<file path="src/rtl/uart_pkg.sv">
// Shared UART definitions: receive FSM state encoding and default
// frame/oversampling constants. Also consumed by uart_tx.
package uart_pkg;

  localparam int DATA_BITS_DEF  = 8;   // data bits per frame, LSB first
  localparam int OVERSAMPLE_DEF = 16;  // ticks per bit period (even, >= 4)
  localparam int DIV_WIDTH_DEF  = 16;  // baud divisor width

  typedef enum logic [2:0] {
    IDLE      = 3'd0,
    START     = 3'd1,
    DATA      = 3'd2,
    STOP      = 3'd3,
    WAIT_IDLE = 3'd4
  } rx_state_e;

endpackage

</file>
<file path="src/rtl/uart_baud_tick.sv">
// Oversample tick generator. Counts 0..baud_div and raises tick on the
// cycle the count equals baud_div, then wraps. clear holds the count at 0
// so the tick phase can be aligned to an external event (start-bit edge).
// Ports:
//   uart_clk  clock
//   rst_n     synchronous active-low reset
//   clear     hold counter at 0, suppress tick
//   baud_div  tick period minus one
//   tick      one-cycle oversample strobe
module uart_baud_tick
  import uart_pkg::*;
#(
  parameter int DIV_WIDTH = DIV_WIDTH_DEF
) (
  input  logic                 uart_clk,
  input  logic                 rst_n,
  input  logic                 clear,
  input  logic [DIV_WIDTH-1:0] baud_div,
  output logic                 tick
);

  logic [DIV_WIDTH-1:0] r_cnt;

  assign tick = !clear && (r_cnt == baud_div);

  always_ff @(posedge uart_clk) begin
    if (!rst_n)              r_cnt <= '0;
    else if (clear || tick)  r_cnt <= '0;
    else                     r_cnt <= r_cnt + 1'b1;
  end

endmodule

</file>
<file path="src/rtl/uart_rx.sv">
// UART receiver: synchronises rx, oversamples it, deframes 8N1-style
// characters and presents each byte on a valid/ready interface.
// Ports:
//   uart_clk, rst_n     clock, synchronous active-low reset
//   en                  receiver enable (low aborts any frame)
//   baud_div            oversample tick period minus one
//   rx                  asynchronous serial input, idles high
//   rx_data/rx_valid    received byte and its valid flag
//   rx_ready            consumer accept
//   frame_err           one-cycle pulse: stop bit sampled low
//   overrun_err         one-cycle pulse: a completed byte was dropped
//   busy                FSM not in IDLE
module uart_rx
  import uart_pkg::*;
#(
  parameter int DATA_BITS  = DATA_BITS_DEF,
  parameter int OVERSAMPLE = OVERSAMPLE_DEF,
  parameter int DIV_WIDTH  = DIV_WIDTH_DEF
) (
  input  logic                 uart_clk,
  input  logic                 rst_n,
  input  logic                 en,
  input  logic [DIV_WIDTH-1:0] baud_div,
  input  logic                 rx,
  output logic [DATA_BITS-1:0] rx_data,
  output logic                 rx_valid,
  input  logic                 rx_ready,
  output logic                 frame_err,
  output logic                 overrun_err,
  output logic                 busy
);

  localparam int OSW = $clog2(OVERSAMPLE);
  localparam int BCW = $clog2(DATA_BITS);
  localparam logic [OSW-1:0] OS_LAST = OSW'(OVERSAMPLE - 1);
  localparam logic [OSW-1:0] OS_HALF = OSW'(OVERSAMPLE / 2 - 1);
  localparam logic [BCW-1:0] BC_LAST = BCW'(DATA_BITS - 1);

  rx_state_e            r_state, w_state_nxt;
  logic [1:0]           r_sync;
  logic [OSW-1:0]       r_os_cnt, w_os_nxt;
  logic [BCW-1:0]       r_bit_cnt, w_bit_nxt;
  logic [DATA_BITS-1:0] r_shreg, w_sh_nxt;
  logic                 w_rx_s;
  logic                 w_tick;
  logic                 w_deliver;
  logic                 w_ferr;

  // Two-flop synchroniser; reset to idle level so reset never looks like a start bit.
  always_ff @(posedge uart_clk) begin
    if (!rst_n) r_sync <= 2'b11;
    else        r_sync <= {r_sync[0], rx};
  end
  assign w_rx_s = r_sync[1];

  // Tick phase restarts from the start-bit edge because the counter sits at 0 in IDLE.
  uart_baud_tick #(.DIV_WIDTH(DIV_WIDTH)) u_tick (
    .uart_clk (uart_clk),
    .rst_n    (rst_n),
    .clear    (r_state == IDLE),
    .baud_div (baud_div),
    .tick     (w_tick)
  );

  always_ff @(posedge uart_clk) begin
    if (!rst_n) begin
      r_state   <= IDLE;
      r_os_cnt  <= '0;
      r_bit_cnt <= '0;
      r_shreg   <= '0;
    end else begin
      r_state   <= w_state_nxt;
      r_os_cnt  <= w_os_nxt;
      r_bit_cnt <= w_bit_nxt;
      r_shreg   <= w_sh_nxt;
    end
  end

  always_comb begin
    w_state_nxt = r_state;
    w_os_nxt    = r_os_cnt;
    w_bit_nxt   = r_bit_cnt;
    w_sh_nxt    = r_shreg;
    w_deliver   = 1'b0;
    w_ferr      = 1'b0;
    if (!en) begin
      w_state_nxt = IDLE;
      w_os_nxt    = '0;
      w_bit_nxt   = '0;
    end else begin
      case (r_state)
        IDLE: begin
          w_os_nxt  = '0;
          w_bit_nxt = '0;
          if (!w_rx_s) w_state_nxt = START;
        end
        START: if (w_tick) begin
          if (r_os_cnt == OS_HALF) begin
            w_os_nxt  = '0;
            w_bit_nxt = '0;
            // Still low at mid-bit: genuine start; otherwise a glitch.
            w_state_nxt = w_rx_s ? IDLE : DATA;
          end else begin
            w_os_nxt = r_os_cnt + 1'b1;
          end
        end
        DATA: if (w_tick) begin
          if (r_os_cnt == OS_LAST) begin
            w_os_nxt = '0;
            // LSB arrives first, so shifting right lands it in bit 0.
            w_sh_nxt = {w_rx_s, r_shreg[DATA_BITS-1:1]};
            if (r_bit_cnt == BC_LAST) begin
              w_bit_nxt   = '0;
              w_state_nxt = STOP;
            end else begin
              w_bit_nxt = r_bit_cnt + 1'b1;
            end
          end else begin
            w_os_nxt = r_os_cnt + 1'b1;
          end
        end
        STOP: if (w_tick) begin
          if (r_os_cnt == OS_LAST) begin
            w_os_nxt = '0;
            if (w_rx_s) begin
              w_deliver   = 1'b1;
              w_state_nxt = IDLE;
            end else begin
              // Line held low (break): wait for idle so it cannot retrigger.
              w_ferr      = 1'b1;
              w_state_nxt = WAIT_IDLE;
            end
          end else begin
            w_os_nxt = r_os_cnt + 1'b1;
          end
        end
        WAIT_IDLE: if (w_rx_s) w_state_nxt = IDLE;
        default: w_state_nxt = IDLE;
      endcase
    end
  end

  // Output holding register. A delivery and a consume in the same cycle
  // replace the byte without dropping rx_valid.
  always_ff @(posedge uart_clk) begin
    if (!rst_n) begin
      rx_data     <= '0;
      rx_valid    <= 1'b0;
      frame_err   <= 1'b0;
      overrun_err <= 1'b0;
    end else begin
      frame_err   <= w_ferr;
      overrun_err <= 1'b0;
      if (w_deliver && (!rx_valid || rx_ready)) begin
        rx_data  <= r_shreg;
        rx_valid <= 1'b1;
      end else if (w_deliver) begin
        overrun_err <= 1'b1;
      end else if (rx_valid && rx_ready) begin
        rx_valid <= 1'b0;
      end
    end
  end

  assign busy = (r_state != IDLE);

endmodule

</file>
<file path="config.mk">
export PLATFORM = ihp-sg13g2
export DESIGN_NAME = uart_rx
export DESIGN_NICKNAME = d
export VERILOG_FILES = /design/src/rtl/uart_pkg.sv /design/src/rtl/uart_baud_tick.sv /design/src/rtl/uart_rx.sv
export SDC_FILE = /design/constraint.sdc
export NUM_CORES = 1
export LEC_CHECK = 0
export ABC_CLOCK_PERIOD_IN_PS = 2200
export BUFFER_PORTS_ARGS = -buffer_cell sg13g2_buf_2
export CORE_ASPECT_RATIO = 0.9
export CORE_MARGIN = 20
export CORE_UTILIZATION = 30
export CTS_CLUSTER_DIAMETER = 100
export CTS_CLUSTER_SIZE = 7
export DETAILED_ROUTE_END_ITERATION = 6
export GPL_ROUTABILITY_DRIVEN = 0
export GPL_TIMING_DRIVEN = 0
export MAX_ROUTING_LAYER = Metal4
export PLACE_DENSITY_LB_ADDON = 0.05
export SLEW_MARGIN = 10
export SYNTH_ARGS = -nofsm -noshare
export SYNTH_HDL_FRONTEND = slang
export SYNTH_SLANG_ARGS = --single-unit
</file>
<file path="constraint.sdc">
create_clock -name uart_clk -period 2.2 [get_ports uart_clk]
set_clock_uncertainty 0.2 [all_clocks]
set_input_delay 0.22 -clock uart_clk [delete_from_list [all_inputs] [get_ports uart_clk]]
set_output_delay 0.22 -clock uart_clk [all_outputs]
set_load 0.1 [all_outputs]
</file>
==> metrics.sh <==
NUMBER_OF_GLOBAL_ROUTE_VIAS_BEFORE_REPAIR=2037
DETAILEDROUTE.FIRSTPASSITERATIONCOUNT=4
DR.FIRST_ITER.DRC_COUNT=31
CORE.ROWCOUNT=30
SYNTH_CELLS=258
SYNTH-SEQ-CELLS=47
STATIC-LEAKAGE-POWER_nW=595
FINALCRITICALPERIOD_NS=2.02
HOLD_VIOLATIONS=0
DIE_H_UM=158
CORE_AREA_MM2=0.0148
TOTALPOWERFINAL_W=0.00157
UNREPAIRED_SETUP_ENDPOINTS_AFTER_GLOBAL_ROUTING='no'
CTS_SINK_COUNT=47
HOLDCRITPATHCLASS='in -> reg'
VDD.IR_DROP.WORST_uV=2340
FANOUT_VIOLATIONS=0
ANTENNA_FOUND_INITIAL=0
FINISH.UTILIZATION=0.371
LAUNCHING_POINT_OF_THE_WORST_REG2REG_PATH='u_tick.r_cnt[12]$_SDFF_PP0_'
MAX_SLEW_MARGIN=0.841
LAYOUT_COMMON_CELLS='47 x sg13g2_dfrbpq_1, 47 x sg13g2_tiehi, 33 x sg13g2_buf_2'
SYNTH-COMPOUND-AREA-SHARE=0.0259
ANTENNA-DIODE-COUNT=0
PLACE.DETAILED.INSTANCES=346
CRITICAL_PATH.MOST_COMMON_CELL='sg13g2_buf_1'
CRITICAL_PATH_PEAK_FANOUT=8
R2R.WORST_PATH.CELLS=11
DETAIL_ROUTE.DRC_VIOLATIONS=0
SETUP_SLACK_NS=0.177
CAP_VIOLATIONS=0
FINALSETUPVIOLATIONS=0
GRT_UTIL_ALL_LAYERS=0.0619
CLKSLEWWORSTSETUPHOLDPATHS_NS=0.05
WORSTSETUPSTARTPOINT='u_tick.r_cnt[12]$_SDFF_PP0_'
PIN_COUNT=33
NNETSFINAL=380
PORT-BUFFER-COUNT=32
MAXCLOCKFREQUENCY_MHz=494
TIMING.CRITICAL_PATH.TO_TYPE='register'
R2R_SLACK_NS=0.18
ROUTE.DETAILED.WL_PER_INST_UM=23.0
GR-TOTAL-OVERFLOW=0
GRT_START_MAX_NET_PINS=9
H-TREE-DEPTH=3
FINAL_ANTENNA_VIOLATING_NET_COUNT=0
POST_SYNTH_INSTANCE_AREA_MM2=0.00461
CP_SLOWEST_CELL='sg13g2_dfrbpq_1'
POSTCTSRESIZEDCELLS=0
DETAILEDPLACEMENTHPWL_UM=6360
YS_TYPES=30
CRIT_PATH_START_KIND='register'
NFILLCELLS=971
YOSYS_WARNINGS=1
CTS_TREE='done'
PATH_CLASS='reg -> reg'
SYNTH_XOR_XNOR_AREA_SHARE=0.116
SLOWEST_DELAY_NS=0.24
ROUTED_VIA_DENSITY=5.24
POWER_PER_UNIT_OF_STANDARD_CELL_AREA_mW_PER_MM2=286
CP_DATA_REQUIRED_TIME_NS=2.12
POST_SYNTH_AND_OR_NAND_NOR_AREA_FRACTION=0.251
MULTI_INPUT_COMB_AREA_MM2=0.00216
OUTCOME='finished, final reports clean'
SYNTH_MUX_AREA_FRAC=0.0747
FIN_SETUP_TNS_NS=0
RR_ENDPOINT='u_tick.r_cnt[10]$_SDFF_PP0_'
ROUTE.FINAL.WIRE_LENGTH_UM=8240
CLOCK-ROOT-BUFFER='sg13g2_buf_4'
COMBINATIONAL_FAMILY_WITH_THE_MOST_AREA_AFTER_SYNTHESIS='simple AND/OR/NAND/NOR gates'
FINISH.CELL_COUNT_WITHOUT_FILLERS=358
SYNTH.YOSYS.SEQ_AREA_SHARE=0.499
WORSTSKEWPAIRLATENCY_NS=0.24
DIE-AREA_MM2=0.0269
WELL_TAP_COUNT=0
SEQUENTIAL_CELL_AREA_MM2=0.00230
CLOCKBUFFERDEPTH=2
LAYOUT-DRIVE-GT1-SHARE=0.151
SLEW_AT_THE_PIN_CLOSEST_TO_ITS_MAX_SLEW_LIMIT_NS=0.400
PRECTSSETUPSLACK_NS=0.0838
POST_SYNTH.CELL_AREA_AVG_UM2=17.9
WORSTSETUPENDPOINT='u_tick.r_cnt[10]$_SDFF_PP0_'
AREA_ADDED_BETWEEN_SYNTHESIS_AND_FINISH_PCT=18.8
NUM_VIAS=1876
TIMING_MAX_TRANSITION_VIOLATIONS_FINAL=0
TRITONCTS.NUM_BUFFERS=9
PERIOD_UTILISATION_LAYOUT=0.919
TIMING.CRITICAL_PATH.CELLS='xor2_1 > nor4_2 > nand3b_1 > buf_4 > buf_1 > or2_2 > nand3_1 > buf_1 > buf_2 > buf_1 > nor2_1'
INITIAL_CORE_UTIL=0.313
CP_DATA_ARRIVAL_TIME_NS=1.94
GLOBAL_ROUTE_WIRE_LENGTH_BEFORE_REPAIR_UM=13000
FLOORPLAN.DIE.WIDTH_UM=171
-- how the worst min path moves through the flow --
stage,cells after the start,slack [ns],to,from
after floorplan,1,0.05,r_sync[1]$_SDFF_PN1_,r_sync[0]$_SDFF_PN1_
after global placement,1,0.06,r_sync[1]$_SDFF_PN1_,r_sync[0]$_SDFF_PN1_
after detailed placement,1,0.06,r_sync[1]$_SDFF_PN1_,r_sync[0]$_SDFF_PN1_
after CTS,5,0.05,overrun_err$_SDFF_PP0_,en
after global routing,5,0.06,overrun_err$_SDFF_PP0_,en
final,5,0.07,overrun_err$_SDFF_PP0_,en
-- power by group --
group / switching (W) / internal [W]
registers: 0.00000165 / 0.00115
clock network: 0.000201 / 0.000152
logic: 0.0000358 / 0.0000262
total: 0.000239 / 0.00133
-- metrics by stage --
step / hold WS (ns) / cell area [um2]
after floorplan: 0.0526 / 4950
after global placement: 0.0553 / 5240
after detailed placement: 0.0581 / 5310
after CTS: 0.0547 / 5480
after global routing: 0.0558 / 5480
final: 0.0698 / 5480
-- metal layers --
metal / global-route usage / part of all wire / wire [um] / up-vias
Metal3: 0.0768 / 0.47 / 3840 / 11
Metal2: 0.104 / 0.53 / 4350 / 810
Metal5: - / 0 / 0 / -
Metal4: 0 / 0.0057 / 47 / 0
Metal1: - / - / - / 1055
-- worst max-delay path, delay by kind of cell, from the launching register on --
kind          cells  cell delay (ns)
xor+xnor          1             0.14
buf+inv           5             0.74
flops             1             0.24
simple gates      5             0.57
-- registers in the layout, indices dropped and copies added (netlist names) --
register,count
frame_err,1
overrun_err,1
r_bit_cnt,3
r_os_cnt,4
r_shreg,8
r_state,3
r_sync,2
rx_data,8
rx_valid,1
u_tick.r_cnt,16
-- area by class of cell --
type,instances,share of cell area
plain buffers,9,0.0176
clock inverters,1,0.000994
multi-input cells,192,0.394
clock buffers,9,0.0238
flip-flops and latches,47,0.420
tie cells,47,0.0623
inverters,9,0.00894
repair buffers,44,0.0722
-- logic make-up after synthesis --
| logic type | count (synthesis) |
|---|---|
| DFF | 47 |
| other | 1 |
| AOI/OAI and AO/OA | 12 |
| muxes | 19 |
| buffers and inverters | 18 |
| and+or+nand+nor | 124 |
| xor gates and xnor gates | 37 |
-- Yosys cell counts --
library cell     count  area, um2
sg13g2_tiehi         1       7.26
sg13g2_or3_1         1       12.7
sg13g2_mux2_1       19        345
sg13g2_nand4_1       8       87.1
sg13g2_xor2_1       24        348
sg13g2_and3_1        1       12.7
sg13g2_buf_1         4       29.0
sg13g2_or2_1         2       18.1
sg13g2_buf_4         4       58.1
sg13g2_or2_2         1       10.9
sg13g2_buf_2         1       9.07
sg13g2_nand3b_1      3       38.1
sg13g2_a21o_1        2       25.4
sg13g2_nor4_2        5        109
sg13g2_nand2_1      23        167
sg13g2_nor4_1        8       87.1
sg13g2_nand3_1       9       81.6
sg13g2_o21ai_1       5       45.4
sg13g2_xnor2_1      13        189
sg13g2_inv_1         9       49.0
sg13g2_dfrbpq_1     47       2300
sg13g2_nor2b_1       4       36.3
sg13g2_nor3_2        1       16.3
sg13g2_nor2_1       27        196
sg13g2_nor3_1        5       45.4
sg13g2_a21oi_1       3       27.2
sg13g2_nand2b_1      2       18.1
sg13g2_nand2_2       1       10.9
sg13g2_a22oi_1       2       21.7
sg13g2_and2_1       23        209
-- repair_timing --
item / 4_1_cts / 5_1_grt
endpoints found under the hold margin: 2 / 0
setup buffers: 0 / 0
endpoints found under the setup margin: 0 / 0
hold buffers: 2 / 0
No activity file was read; power rests on OpenSTA's default activity.
